<file path="src/rtl/seq_pkg.sv">
// Shared definitions for the instruction sequencer.
//   INSTR_W     : width of one encoded CPU instruction
//   DEPTH_DEF   : default instruction queue depth (power of two)
//   TIMEOUT_DEF : default watchdog limit, in cycles, from cpu_s to cpu_w high
//   state_e     : sequencer FSM state encoding
package seq_pkg;

    localparam int INSTR_W     = 16;
    localparam int DEPTH_DEF   = 8;
    localparam int TIMEOUT_DEF = 15;

    typedef enum logic [2:0] {
        ST_IDLE      = 3'd0,
        ST_LOAD      = 3'd1,
        ST_START     = 3'd2,
        ST_WAIT_LOW  = 3'd3,
        ST_WAIT_HIGH = 3'd4,
        ST_ERROR     = 3'd5
    } state_e;

endpackage

</file>
<file path="src/rtl/instr_fifo.sv">
// Instruction queue: DEPTH x W circular buffer with a combinational head read.
// Ports:
//   clk      : clock
//   reset_i  : synchronous active-high reset (flushes pointers and count)
//   push_i   : write wdata_i at the tail (ignored when full)
//   wdata_i  : data to push
//   pop_i    : advance the head (ignored when empty)
//   rdata_o  : current head entry
//   full_o   : count == DEPTH
//   empty_o  : count == 0
//   count_o  : occupancy, 0..DEPTH
module instr_fifo
    import seq_pkg::*;
#(
    parameter int DEPTH = DEPTH_DEF,
    parameter int W     = INSTR_W
) (
    input  logic                     clk,
    input  logic                     reset_i,
    input  logic                     push_i,
    input  logic [W-1:0]             wdata_i,
    input  logic                     pop_i,
    output logic [W-1:0]             rdata_o,
    output logic                     full_o,
    output logic                     empty_o,
    output logic [$clog2(DEPTH):0]   count_o
);

    localparam int PTR_W = $clog2(DEPTH);
    localparam int CNT_W = PTR_W + 1;

    logic [W-1:0]     mem_q [DEPTH];
    logic [PTR_W-1:0] wr_ptr_q;
    logic [PTR_W-1:0] rd_ptr_q;
    logic [CNT_W-1:0] count_q;
    logic             do_push;
    logic             do_pop;

    assign full_o  = (count_q == CNT_W'(DEPTH));
    assign empty_o = (count_q == '0);
    assign count_o = count_q;

    // Head is read combinationally so it can be captured on the same edge
    // that moves the sequencer into LOAD.
    assign rdata_o = mem_q[rd_ptr_q];

    assign do_push = push_i && !full_o;
    assign do_pop  = pop_i && !empty_o;

    // Storage carries no reset; only the pointers define validity.
    always_ff @(posedge clk) begin
        if (do_push) begin
            mem_q[wr_ptr_q] <= wdata_i;
        end
    end

    // Pointers wrap naturally because DEPTH is a power of two.
    always_ff @(posedge clk) begin
        if (reset_i) begin
            wr_ptr_q <= '0;
            rd_ptr_q <= '0;
            count_q  <= '0;
        end else begin
            if (do_push) begin
                wr_ptr_q <= wr_ptr_q + PTR_W'(1);
            end
            if (do_pop) begin
                rd_ptr_q <= rd_ptr_q + PTR_W'(1);
            end
            case ({do_push, do_pop})
                2'b10:   count_q <= count_q + CNT_W'(1);
                2'b01:   count_q <= count_q - CNT_W'(1);
                default: count_q <= count_q;
            endcase
        end
    end

endmodule

</file>
<file path="src/rtl/instr_sequencer.sv">
// Instruction sequencer: queues host instructions and issues them one at a
// time to a CPU using a load strobe, a start strobe and the CPU's wait flag,
// with a watchdog that parks the block in an absorbing ERROR state.
// Ports:
//   clk, reset  : clock, synchronous active-high reset
//   host_valid  : host offers host_instr
//   host_instr  : encoded instruction from the host
//   host_ready  : queue accepts (not full and not in ERROR)
//   enable      : permits issue of queued instructions
//   cpu_w       : CPU waiting/idle flag
//   cpu_in      : instruction presented to the CPU (held between issues)
//   cpu_load    : one-cycle instruction-register load strobe
//   cpu_s       : one-cycle CPU start strobe
//   count       : queue occupancy
//   busy        : FSM is neither IDLE nor ERROR
//   retire      : one-cycle pulse when an instruction completes
//   retired     : wrapping count of completed instructions
//   err         : sticky watchdog timeout flag
module instr_sequencer
    import seq_pkg::*;
#(
    parameter int DEPTH   = DEPTH_DEF,
    parameter int TIMEOUT = TIMEOUT_DEF
) (
    input  logic                    clk,
    input  logic                    reset,
    input  logic                    host_valid,
    input  logic [INSTR_W-1:0]      host_instr,
    output logic                    host_ready,
    input  logic                    enable,
    input  logic                    cpu_w,
    output logic [INSTR_W-1:0]      cpu_in,
    output logic                    cpu_load,
    output logic                    cpu_s,
    output logic [$clog2(DEPTH):0]  count,
    output logic                    busy,
    output logic                    retire,
    output logic [15:0]             retired,
    output logic                    err
);

    localparam int WD_W = $clog2(TIMEOUT + 1);

    state_e               state_q, state_d;
    logic [WD_W-1:0]      wd_q, wd_d;
    logic [WD_W-1:0]      wd_inc;
    logic [INSTR_W-1:0]   cpu_in_q, cpu_in_d;
    logic                 retire_q, retire_d;
    logic [15:0]          retired_q, retired_d;
    logic                 err_q, err_d;

    logic [INSTR_W-1:0]   fifo_head;
    logic                 fifo_full;
    logic                 fifo_empty;
    logic                 push;
    logic                 pop;

    // Readiness looks only at the registered fullness, so a pop in the same
    // cycle never opens a slot early.
    assign host_ready = !fifo_full && (state_q != ST_ERROR);
    assign push       = host_valid && host_ready;
    assign pop        = (state_q == ST_LOAD);

    instr_fifo #(
        .DEPTH (DEPTH),
        .W     (INSTR_W)
    ) u_fifo (
        .clk     (clk),
        .reset_i (reset),
        .push_i  (push),
        .wdata_i (host_instr),
        .pop_i   (pop),
        .rdata_o (fifo_head),
        .full_o  (fifo_full),
        .empty_o (fifo_empty),
        .count_o (count)
    );

    assign wd_inc = wd_q + WD_W'(1);

    always_comb begin
        state_d   = state_q;
        wd_d      = wd_q;
        cpu_in_d  = cpu_in_q;
        retire_d  = 1'b0;
        retired_d = retired_q;
        err_d     = err_q;

        case (state_q)
            ST_IDLE: begin
                // Capture the head on entry so cpu_in is already valid
                // during the LOAD cycle; the head itself pops at LOAD's end.
                if (enable && !fifo_empty && cpu_w) begin
                    state_d  = ST_LOAD;
                    cpu_in_d = fifo_head;
                end
            end
            ST_LOAD: begin
                state_d = ST_START;
            end
            ST_START: begin
                wd_d    = '0;
                state_d = ST_WAIT_LOW;
            end
            ST_WAIT_LOW: begin
                wd_d = wd_inc;
                if (wd_inc >= WD_W'(TIMEOUT)) begin
                    state_d = ST_ERROR;
                    err_d   = 1'b1;
                end else if (!cpu_w) begin
                    state_d = ST_WAIT_HIGH;
                end
            end
            ST_WAIT_HIGH: begin
                // Completion on the last permitted cycle wins over timeout.
                if (cpu_w) begin
                    state_d   = ST_IDLE;
                    retire_d  = 1'b1;
                    retired_d = retired_q + 16'd1;
                end else begin
                    wd_d = wd_inc;
                    if (wd_inc >= WD_W'(TIMEOUT)) begin
                        state_d = ST_ERROR;
                        err_d   = 1'b1;
                    end
                end
            end
            ST_ERROR: begin
                state_d = ST_ERROR;
            end
            default: begin
                state_d = ST_IDLE;
            end
        endcase
    end

    always_ff @(posedge clk) begin
        if (reset) begin
            state_q   <= ST_IDLE;
            wd_q      <= '0;
            cpu_in_q  <= '0;
            retire_q  <= 1'b0;
            retired_q <= '0;
            err_q     <= 1'b0;
        end else begin
            state_q   <= state_d;
            wd_q      <= wd_d;
            cpu_in_q  <= cpu_in_d;
            retire_q  <= retire_d;
            retired_q <= retired_d;
            err_q     <= err_d;
        end
    end

    assign cpu_in   = cpu_in_q;
    assign cpu_load = (state_q == ST_LOAD);
    assign cpu_s    = (state_q == ST_START);
    assign busy     = (state_q != ST_IDLE) && (state_q != ST_ERROR);
    assign retire   = retire_q;
    assign retired  = retired_q;
    assign err      = err_q;

endmodule
</file>
<file path="config.mk">
export PLATFORM = ihp-sg13g2
export DESIGN_NAME = instr_sequencer
export DESIGN_NICKNAME = d
export VERILOG_FILES = /design/src/rtl/seq_pkg.sv /design/src/rtl/instr_fifo.sv /design/src/rtl/instr_sequencer.sv
export SDC_FILE = /design/constraint.sdc
export NUM_CORES = 1
export LEC_CHECK = 0
export BUFFER_PORTS_ARGS = -buffer_cell sg13g2_buf_2
export CAP_MARGIN = 20
export CORE_ASPECT_RATIO = 0.75
export CORE_MARGIN = 22
export CORE_UTILIZATION = 25
export CTS_CLUSTER_SIZE = 7
export DETAILED_ROUTE_END_ITERATION = 10
export HOLD_SLACK_MARGIN = 0.06
export PLACE_DENSITY = 0.41
export REMOVE_ABC_BUFFERS = 1
export SKIP_CTS_REPAIR_TIMING = 1
export SLEW_MARGIN = 20
export SYNTH_ARGS = -nofsm -noshare
export SYNTH_HDL_FRONTEND = slang
export SYNTH_SLANG_ARGS = --single-unit
</file>
<file path="constraint.sdc">
create_clock -name clk -period 3.3 [get_ports clk]
set_input_delay 0.495 -clock clk [delete_from_list [all_inputs] [get_ports clk]]
set_output_delay 0.495 -clock clk [all_outputs]
set_load 0.05 [all_outputs]
</file>
# Yosys cells after proc, flatten, opt, wreduce, memory -nomap -nowiden

Memory sizes are Yosys's and may differ from the RTL's. A register that Yosys moved wholly into a read port is not among the register bits.
Cells that the tools add are included.

Register bits after elaboration: 35
Bits in latches: 0
Bits in writable memories: 128
ROM bits: 0
Input bits: 21
Output and inout port bits: 42
Memories kept: 1

Add/sub/neg operators: 6
Multiply operators: 0
Divide/modulo/power cells: 0
Magnitude comparators: 1
Equality and inequality tests: 13
Shift-type cells: 0
Mux-type cells: 15
Bitwise logic cells: 1
Reductions and logical operators: 21

Memories:

| memory       | depth | bits a word | rd ports | clocked after Yosys merged registers in | write ports | line             | RTL |
|---|---|---|---|---|---|---|---|
| u_fifo.mem_q | 8     | 16          | 1        | 1                                       | 1           | instr_fifo.sv:32 | `logic [W-1:0] mem_q [DEPTH];` |

Operators by type and width:

| operator                                                  | number |
|---|---|
| one-hot mux 3 bit (6 select lines)                        | 1 |
| adder 16 x 1 -> 16 bit (second input constant)            | 1 |
| two-way mux 3 bit                                         | 5 |
| one-hot mux 4 bit (3 select lines)                        | 1 |
| inequality test 3 bit (second input constant)             | 3 |
| adder 4 x 1 -> 4 bit (second input constant)              | 2 |
| one-hot mux 4 bit (2 select lines)                        | 1 |
| AND reduction 2 bit                                       | 4 |
| logical AND 1 bit                                         | 7 |
| adder 3 x 1 -> 3 bit (second input constant)              | 2 |
| equality test 3 x 2 -> 1 bit (second input constant)      | 2 |
| equality test 3 bit (second input constant)               | 2 |
| nonzero test 3 bit                                        | 2 |
| two-way mux 1 bit                                         | 5 |
| equality test 4 bit (second input constant)               | 1 |
| greater-or-equal comparator 4 bit (second input constant) | 1 |
| logical NOT 4 bit                                         | 1 |
| two-way mux 4 bit                                         | 1 |
| inequality test 2 bit (second input constant)             | 2 |
| nonzero test 2 bit                                        | 2 |
| subtractor 4 x 1 -> 4 bit (second input constant)         | 1 |
| equality test 3 x 1 -> 1 bit (second input constant)      | 1 |
| logical NOT 3 bit                                         | 1 |
| AND reduction 3 bit                                       | 1 |
| other kinds (6)                                           | 7 |

# Logic depth before layout (Yosys ltp)

Gate-level depths: netlist (run 1).

Depth in word-level cells: 7
Gate-level depth with buffers: 9
Depth with buffers taken out: 5

# Hierarchy

From an unflattened synthesis (run 1), not the netlist that was laid out.

Cells, all modules: 657
Area, all modules: 16157.2 sq um

By module, submodules not included:

| module          | instances | cells each | area each (sq um) |
|---|---|---|---|
| instr_fifo      | 1         | 428        | 12396.0 |
| instr_sequencer | 1         | 229        | 3761.2 |

# Worst setup path after synthesis (run 1)

OpenSTA, ideal clock, no wires.

Path type: register to register
From: reg u_fifo.count_q[0], in the netlist u_fifo.count_o[0]
To: mem u_fifo.mem_q[5][10] in the netlist's numbering
Data arrival time: 1.581 ns
Required time: 3.182 ns
Slack: 1.601 ns
Stages on the path, launching flop included: 8
Path buffers: 3
Period minus slack after synthesis: 1.699 ns
Path through: dfrbpq_1 buf_16 nor3_2 a22oi_1 nand4_1 buf_2 buf_2 mux2_1

Word-level cells in the longest chain between the ends: 7

Ends and longest elaborated chain:

| item                                    | line                  | RTL |
|---|---|---|
| from (decl)                             | instr_fifo.sv:35      | `logic [CNT_W-1:0] count_q;` |
| from (signal assigned)                  | instr_fifo.sv:71      | `2'b10: count_q <= count_q + CNT_W'(1);` |
| from (signal assigned)                  | instr_fifo.sv:72      | `2'b01: count_q <= count_q - CNT_W'(1);` |
| from (signal assigned)                  | instr_fifo.sv:73      | `default: count_q <= count_q;` |
| equality test 4 bit                     | instr_fifo.sv:39      | `assign full_o = (count_q == CNT_W'(DEPTH));` |
| logical NOT 1 bit                       | instr_sequencer.sv:60 | `assign host_ready = !fifo_full && (state_q != ST_ERROR);` |
| logical AND 1 bit                       | instr_sequencer.sv:60 |  |
| named net host_ready                    | instr_sequencer.sv:29 | `output logic host_ready,` |
| logical AND 1 bit                       | instr_sequencer.sv:61 | `assign push = host_valid && host_ready;` |
| logical AND 1 bit                       | instr_fifo.sv:47      | `assign do_push = push_i && !full_o;` |
| two-way mux 1 bit                       | instr_fifo.sv:52      | `if (do_push) begin` |
| two-way mux 1 bit (implied by the code) | instr_fifo.sv:53      | `mem_q[wr_ptr_q] <= wdata_i;` |
| to (decl)                               | instr_fifo.sv:32      |  |

The timed path passes the listed nets, and every way through them passes these cells.

# Worst setup path in the final report (run 1)

From: reg state_q[0]
To: mem u_fifo.mem_q[1][1] in the netlist's numbering

Word-level cells in the longest chain between the ends: 6

Ends and longest elaborated chain:

| item                                    | line                   | RTL |
|---|---|---|
| from (decl)                             | instr_sequencer.sv:44  | `state_e state_q, state_d;` |
| from (signal assigned)                  | instr_sequencer.sv:146 | `state_q <= state_d;` |
| inequality test 3 bit                   | instr_sequencer.sv:60  |  |
| logical AND 1 bit                       | instr_sequencer.sv:60  |  |
| logical AND 1 bit                       | instr_sequencer.sv:61  |  |
| logical AND 1 bit                       | instr_fifo.sv:47       |  |
| two-way mux 1 bit                       | instr_fifo.sv:52       |  |
| two-way mux 1 bit (implied by the code) | instr_fifo.sv:53       |  |

Every way passes these cells.

==> results of run 1 <==
power groups by stage:
stage | clock, mW | combinational, mW | sequential [mW]
after CTS | 3.06 | 0.637 | 3.67
after floorplan | 0 | 0.454 | 3.68
after global routing | 3.15 | 0.686 | 3.70
after detailed placement | 0 | 0.632 | 3.69
final | 3.01 | 0.629 | 3.66
after global placement | 0 | 0.631 | 3.70
Yosys cell counts:
master      n
dfrbpq_1  179
mux2_1    129
buf_1      41
o21ai_1    40
nor2_1     33
mux4_1     32
a21oi_1    25
buf_2      20
nand2b_1   18
and2_1     17
nand2_1    15
xnor2_1    15
nand3_1    14
nand4_1    13
xor2_1     10
inv_1       9
nor3_1      7
a221oi_1    3
buf_8       3
nor4_1      3
a21o_1      2
and4_1      2
buf_16      2
nor2b_1     2
or4_1       2
a22oi_1     1
buf_4       1
nor2b_2     1
nor3_2      1
nor4_2      1
or2_1       1
or3_1       1
tiehi       1
sequential cells by signal (all words and copies together) (netlist names), 3 cells and up:
register and flops:
u_fifo.mem_q 128, cpu_in 16, retired 16, u_fifo.count_o 4, wd_q 4, state_q 3
u_fifo.rd_ptr_q 3, u_fifo.wr_ptr_q 3
through the flow:
| stage | worst slack, ns | hold WS [ns] | power (mW) | util, % | instance area, um^2 |
|---|---|---|---|---|---|
| after global routing | 1.24 | 0.320 | 7.53 | 31.6 | 19100 |
| final | 1.45 | 0.303 | 7.30 | 31.6 | 19100 |
| after detailed placement | 1.25 | 0.307 | 4.32 | 27.8 | 16800 |
| after global placement | 1.28 | 0.309 | 4.33 | 27.8 | 16800 |
| after floorplan | 0.713 | 0.278 | 4.13 | - | 15900 |
| after CTS | 1.37 | 0.309 | 7.37 | 31.6 | 19100 |
cell type report:
| cell class | instances | area (um^2) |
|---|---|---|
| Clock buffer | 49 | 2220 |
| Fill cell | 3879 | 41300 |
| Clock inverter | 13 | 70.8 |
| Inverter | 9 | 49.0 |
| Tie cell | 179 | 1300 |
| Timing Repair Buffer | 110 | 918 |
| Sequential cell | 179 | 8770 |
| Multi-Input combinational cell | 388 | 5770 |
cell families (layout without fill, tap and decap cells):
logic type,after synthesis,in the layout
and+or+nand+nor,131,131
AOI/OAI and AO/OA,71,71
xor gates and xnor gates,25,25
DFF,179,179
muxes,161,161
buffers and inverters,76,181
other,1,179
critical path, stage by stage, from the launching register on:
cell	delay, ns
dfrbpq_1	0.22
nor2b_2	0.13
a221oi_1	0.27
nand3_1	0.63
buf_2	0.31
mux2_1	0.17
worst max path at each step:
stage                            startpoint                   to  slack (ns)  depth (start not counted)
after floorplan           u_fifo.count_o[0]   u_fifo.mem_q[7][0]        0.71                          5
after global placement           host_valid   u_fifo.mem_q[7][0]        1.28                          8
after detailed placement         host_valid  u_fifo.mem_q[7][14]        1.25                          8
after CTS                        state_q[0]   u_fifo.mem_q[1][1]        1.37                          5
after global routing             state_q[0]   u_fifo.mem_q[1][1]        1.24                          5
final                            state_q[0]   u_fifo.mem_q[1][1]        1.45                          5
metal layers:
layer   part of all wire [%]  vias up  track usage [%]  wire (um)
Metal1                     -     2847                -          -
Metal3                    49       14             8.25      14100
Metal5                     0        -                0          0
Metal2                    50     2284             9.98      14500
Metal4                  0.34        0                0         98
==> results.toml, run 1 <==
[logic_synthesis]
synth.distinct_cells = 33
yosys_warnings = 1
synth-simple-area-share_pct = 7.73
synth_xor_area_share_pct = 2.38
synth_top_cells_by_area = "dfrbpq_1, mux2_1, mux4_1, o21ai_1, buf_1"
synth_top_area_cell = "dfrbpq_1"
yosysSeqAreaShare_pct = 57.5
synth-compound-area-share_pct = 4.39
synth_comb_area_leader = "multiplexers"
synth_top_area_share_pct = 57.5
synth_mux_area_share_pct = 23.3
avgSynthCellArea_um2 = 23.7
syn_inst = 644
syn-cell-area_um2 = 15300
synth-seq-cells = 179

[sta]
relSlewSlack_pct = 73.8
rsz0062_at_grt = "false"
drv_fanout = 1
drv_slew = 0
fmax_mhz = 540
hold_viol_final = 0
fin_crit_ns = 1.85
worst_pin_slew_ns = 0.658
finalSetupViolCount = 0
finClkSkew_ns = 0.00307
finalCritPeriodShare_pct = 56.1
final.setup.tns_ns = 0

[routing]
drt_pass1_iterations = 4
vias_per_cell = 5.55
drt_iter0_markers = 143
drc = 0
wl_mm = 28.7
detail_route.wl_per_cell_um = 30.9
vias = 5145
ant_nets = 0

[setup_path]
r2r_start = "state_q[0]"
worstPathArrival_ns = 2.02
r2r_cells = 5
r2r_setup_slack_ns = 1.45
worst_setup_path_end_kind = "flop"
worst_r2r_endpoint = "u_fifo.mem_q[1][1]"
cp_max_fo = 8
critPathKind = "reg2reg"
cp.required_ns = 3.47
startpoint_type = "flop"

[min_path]
hold_class = "reg2reg"
hp-start = "wd_q[3]"
worstHoldEndpoint = "wd_q[3]"
holdPathStages = 2

[power]
ir_drop_uv = 3200
power_density_nw_per_um2 = 382
internal_power_mw = 6.04
switchingPower_mw = 1.25
p_seq_share_pct = 50.2
p_leak_nw = 2700
power_frac_clock_pct = 41.2
sw_frac_of_total_pct = 17.2
p_comb_share_pct = 8.6

[cells_and_area]
final_nets = 937
antenna_cells = 0
stdcell_count = 927
drive_gt1_share_pct = 12.7
final_cell_mix = "dfrbpq_1, tiehi, mux2_1"
area_growth_syn_to_layout_pct = 25.2

[clock_network]
cts_tree = "done"
htree_levels = 5
cts_sinks = 179
cts-root-buf = "buf_16"
insertion_delay_ns = 0.29
cts_made_buffers = 49
path_clk_slew_ns = 0.02
clock_path_buffers = 3

[die]
core_um2 = 60400
start_util_pct = 25.3
pin_count = 63
die_area_um2 = 84900
rows = 56
fp.dieH_um = 258
fp.dieW_um = 329
n_tap_cell = 0

[placed_design]
place_hpwl_mm = 20.9
port-buffer-count = 62
placedCellCount = 865
gp_congestion = 0.467

[outcome]
outcome = "complete, but fails checks"
violations = "max-fanout violations"

[global_route]
gr-total-overflow = 0
grtUsageTotal_pct = 4.52
grt_pass1_vias = 5737
grt_pass1_wl_mm = 42.6
grt_max_degree = 17
antenna_found_initial = 0

[run]
drv_cap = 0
No activity file was read; power rests on OpenSTA's default activity.
==> run 2: changes to the inputs <==
- ABC_AREA: unset -> 1
- PLACE_DENSITY: 0.41 -> 0.43
- clock period: 3.3 -> 1.6 ns (I/O delays scaled with it)
==> run 2 against run 1 <==
The run still ends with max-fanout violations unresolved. Cell area is 2.6% higher. Cell count is 38% higher. Fmax is 27% higher. Register-to-register slack worse by 1.3 ns. Clock-buffer cell count stayed put. Sequential share of layout area is 1.1 points lower. Routed wire length is 13% higher. Sequential power is 110% higher. Critical path type unchanged. Highest routed layer unchanged.
==> results.toml, run 2 <==
[clock_network]
cts_tree = "done"
path_clk_slew_ns = 0.02
cts-root-buf = "buf_16"
cts_made_buffers = 49
insertion_delay_ns = 0.29
cts_sinks = 179
clock_path_buffers = 3
htree_levels = 5

[die]
die_area_um2 = 83200
core_um2 = 58500
start_util_pct = 25.5
fp.dieW_um = 326
pin_count = 63
n_tap_cell = 0
rows = 55
fp.dieH_um = 255

[routing]
ant_nets = 0
detail_route.wl_per_cell_um = 25.5
wirelength_metal2_mm = 16.8
top_layer = "Metal4"
dr_wl_metal4_um = 109
vias_per_cell = 5.37
route.metal3.wl_mm = 15.6
drt_pass1_iterations = 4
vias = 6842
drc = 0
drt_iter0_markers = 193
wl_mm = 32.5

[sta]
drv_fanout = 1
finalCritPeriodShare_pct = 90.9
fin_crit_ns = 1.45
fmax_mhz = 688
relSlewSlack_pct = 86.6
whs_ns = 0.138
finClkSkew_ns = 0.00630
drv_slew = 0
worst_pin_slew_ns = 0.335
hold_viol_final = 0
finalSetupViolCount = 0

[placed_design]
gp_congestion = 0.481
place_hpwl_mm = 24.2
post_dp_cell_area_um2 = 17200
port-buffer-count = 62

[cells_and_area]
antenna_cells = 0
fillers = 3822
final_nets = 1285
register_area_um2 = 8770
drive_gt1_share_pct = 12.7
multi_input_area_um2 = 5420
largest-register = "u_fifo.mem_q"
stdcell_area_um2 = 19600
largest_reg_flops = 128
final_cell_mix = "dfrbpq_1, tiehi, nand2_1"
area_growth_syn_to_layout_pct = 31.6

[logic_synthesis]
yosysMostFrequentCell = "dfrbpq_1"
syn-cell-area_um2 = 14900
synth_top_area_cell = "dfrbpq_1"
synth-seq-cells = 179
synth_top_cells_by_area = "dfrbpq_1, o21ai_1, nand2_1, a21oi_1, nor2_1"
yosys-top-cells-count = "dfrbpq_1, nand2_1, o21ai_1"
avgSynthCellArea_um2 = 16.1
syn_inst = 923
yosysSeqAreaShare_pct = 58.9
synth.distinct_cells = 25
synth-main-ff-cell = "dfrbpq_1"
yosys_warnings = 1
synth_top_area_share_pct = 58.9

[min_path]
hold_class = "in2reg"

[outcome]
violations = "max-fanout violations"
outcome = "complete, but fails checks"

[setup_path]
cp.required_ns = 1.77
worst_setup_path_end_kind = "flop"
critPathKind = "reg2reg"
startpoint_type = "flop"
worstPathArrival_ns = 1.62
cp_max_fo = 6
r2r_setup_slack_ns = 0.15

[global_route]
grtUsageTotal_pct = 5.15
grt_pass1_vias = 7128
grt_max_degree = 17
grt_pass1_wl_mm = 48.7
antenna_found_initial = 0
gr-total-overflow = 0

[power]
power_density_nw_per_um2 = 816
ir_drop_uv = 14400
p_leak_nw = 2540

[run]
drv_cap = 0
[run 2: cell types whose count changed after synthesis, sizes merged, moves of 44 or more]
cell,previous run,this run
nand2,15,164
nor2,33,77
o21ai,40,141
nand2b,18,62
mux2,129,1
nand3,14,58
inv,9,58
[run 2: area by class of cell]
type | instances | area share [%]
clock inverters | 13 | 0.361
multi-input cells | 632 | 27.7
tie cells | 179 | 6.63
clock buffers | 49 | 11.3
inverters | 58 | 1.65
flip-flops and latches | 179 | 44.8
repair buffers | 165 | 7.58
[run 2: logic make-up (layout without fill, tap and decap cells)]
kind of cell	Yosys count	in the layout	share of synthesized area [%]
and+or+nand+nor	407	407	22.2
muxes	1	1	0.122
other	1	179	0.0487
buffers and inverters	111	285	4.80
AOI/OAI and AO/OA	224	224	13.9
DFF	179	179	58.9
[run 2: worst paths after layout]
path	start	to	depth (start not counted)
worst max register to register	state_q[2]	retired[15]	9
worst max-delay path	state_q[2]	retired[15]	9
worst min-delay path	reset	state_q[1]	2
worst min register to register	u_fifo.mem_q[1][0]	u_fifo.mem_q[1][0]	2
[run 2: report_power, final]
group,total [mW],switching (mW),internal (mW)
Combinational,1.97,1.20,0.767
Clock,6.22,1.75,4.46
Sequential,7.79,0.341,7.45
[run 2: per-layer routing]
layer	track usage, %	up-vias
Metal5	0	-
Metal4	0	0
Metal3	9.35	29
Metal2	11.4	3082
Metal1	-	3731
[run 2: through the flow]
stage               TNS (ns)  setup slack (ns)  std cells  util, %  power [mW]
floorplan             -44.05            -0.494       1048        -        9.11
global placement           0            0.0530       1210     29.4        9.81
detailed placement         0            0.0460       1210     29.4        9.82
CTS                        0            0.0339       1272     33.4        16.1
global route         -0.0180          -0.00687       1275     33.5        16.6
finish                     0             0.146       1275     33.5        16.0
[run 2: worst max-delay path, stage by stage, from the launching register on]
cell	delay [ns]
dfrbpq_1	0.23
nand2_2	0.09
nor3_2	0.11
nand3_1	0.14
nor3_2	0.11
nand4_1	0.16
nor3_2	0.20
nand3_1	0.16
nand2b_2	0.05
nor2b_2	0.09
==> run 3: changes to the inputs <==
- CTS_CLUSTER_SIZE: 7 -> 5
- RECOVER_POWER: unset -> 50
==> run 3 against run 2 <==
The run still ends with max-fanout violations unresolved. Worst setup slack improved by 0.0056 ns. Routed wire length fell by 0.23%. Flip-flop and latch count unchanged. Via count fell by 0.31%. Power down 0.19%. Critical path type unchanged. Largest cell class unchanged. Highest routed layer unchanged.
==> results.toml, run 3 (synthesis results as in run 2) <==
[power]
ir_drop_uv = 14400
power_mw = 15.9
p_leak_nw = 2540
power_density_nw_per_um2 = 817

[setup_path]
cp.required_ns = 1.75
r2r_start = "state_q[1]"
r2r_setup_slack_ns = 0.15
startpoint_type = "flop"
worst_r2r_endpoint = "u_fifo.mem_q[1][12]"
worstPathArrival_ns = 1.60
path_buf_inv = 6
worst_setup_path_end_kind = "flop"
crit_slowest_cell = "dfrbpq_1"
cpPeakStageDelay_ns = 0.22
critPathKind = "reg2reg"
cp_top_family = "buffers and inverters"
critical_path.cell_chain = "inv_4 -> nand2_2 -> nor2_1 -> inv_1 -> and2_1 -> nand2_2 -> nor2_2 -> buf_2 -> nand3_1 -> buf_1 -> buf_2 -> buf_4 -> o21ai_1"
cp_max_fo = 8
r2r_cells = 13

[outcome]
outcome = "complete, but fails checks"
violations = "max-fanout violations"

[routing]
wl_mm = 32.5
vias_per_cell = 5.35
wirelength_metal2_mm = 16.7
drc = 0
detail_route.wl_per_cell_um = 25.5
vias = 6821
dr_wl_metal4_um = 98
ant_nets = 0
drt_pass1_iterations = 4
route.metal3.wl_mm = 15.6
drt_iter0_markers = 202

[clock_network]
cts_tree = "done"
insertion_delay_ns = 0.29
path_clk_slew_ns = 0.02
htree_levels = 5
cts-root-buf = "buf_16"
cts_made_buffers = 49
cts_sinks = 179
clock_path_buffers = 3

[placed_design]
place_hpwl_mm = 24.2
port-buffer-count = 62
gp_congestion = 0.481

[die]
fp.dieH_um = 255
die_area_um2 = 83200
fp.dieW_um = 326
core_um2 = 58500
rows = 55
n_tap_cell = 0
start_util_pct = 25.5
pin_count = 63

[cells_and_area]
area_growth_syn_to_layout_pct = 31.1
final_cell_mix = "dfrbpq_1, tiehi, nand2_1"
final_nets = 1285
antenna_cells = 0
largest-register = "u_fifo.mem_q"
drive_gt1_share_pct = 9.41
largest_reg_flops = 128

[sta]
relSlewSlack_pct = 86.9
drv_slew = 0
finalSetupViolCount = 0
final.setup.tns_ns = 0
finClkSkew_ns = 0.00623
finalCritPeriodShare_pct = 90.5
hold_viol_final = 0
worst_pin_slew_ns = 0.328
fmax_mhz = 690
drv_fanout = 1
fin_crit_ns = 1.45

[global_route]
grt_pass1_wl_mm = 48.7
grt_max_degree = 17
use_metal2_pct = 11.4
grtUsageTotal_pct = 5.15
antenna_found_initial = 0
use_metal3_pct = 9.35
gr-total-overflow = 0
grt_pass1_vias = 7128
grt.metal4_usage_pct = 0
grt-busiest-layer = "Metal2"

[run]
drv_cap = 0

[min_path]
holdPathStages = 2
worstHoldEndpoint = "state_q[1]"
hp-start = "reset"
hold_class = "in2reg"
run 3: cell types whose count changed in the layout (fill, tap and decap cells not counted):
| cell | before | now |
|---|---|---|
| buf_2 | 86 | 44 |
| buf_1 | 66 | 108 |
run 3: through the flow:
step | util [%] | instance area [um^2] | worst slack, ns | hold WS (ns) | instances
after floorplan | - | 15800 | -0.494 | 0.266 | 1048
after global placement | 29.4 | 17200 | 0.0530 | 0.275 | 1210
after detailed placement | 29.4 | 17200 | 0.0460 | 0.279 | 1210
after CTS | 33.4 | 19500 | 0.0339 | 0.112 | 1272
after global routing | 33.4 | 19500 | -0.00222 | 0.115 | 1275
final | 33.4 | 19500 | 0.151 | 0.141 | 1275
run 3: how the worst max path moves through the flow:
stage	cells after the start	startpoint	endpoint	slack, ns
global placement	13	state_q[1]	u_fifo.mem_q[7][2]	0.05
floorplan	8	u_fifo.count_o[1]	u_fifo.mem_q[1][0]	-0.49
detailed placement	13	state_q[1]	u_fifo.mem_q[7][2]	0.05
CTS	13	state_q[1]	u_fifo.mem_q[7][2]	0.03
finish	13	state_q[1]	u_fifo.mem_q[1][12]	0.15
global route	12	u_fifo.count_o[2]	u_fifo.mem_q[3][12]	-0.002
run 3: power breakdown:
part	internal, mW	switching (mW)
registers	7.45	0.339
clock network	4.46	1.75
logic	0.741	1.20
total	12.6	3.30
run 3: metal layers:
| layer | vias up | part of all wire [%] |
|---|---|---|
| Metal3 | 30 | 48 |
| Metal4 | 0 | 0.30 |
| Metal2 | 3060 | 52 |
| Metal5 | - | 0 |
| Metal1 | 3731 | - |
run 3: area by class of cell:
| cell class | instances | area, um^2 |
|---|---|---|
| timing repair buffer | 165 | 1410 |
| sequential | 179 | 8770 |
| clock buffer | 49 | 2220 |
| multi-input combinational | 632 | 5420 |
| inverter | 58 | 323 |
| tie | 179 | 1300 |
| fill | 3840 | 39000 |
| clock inverter | 13 | 70.8 |
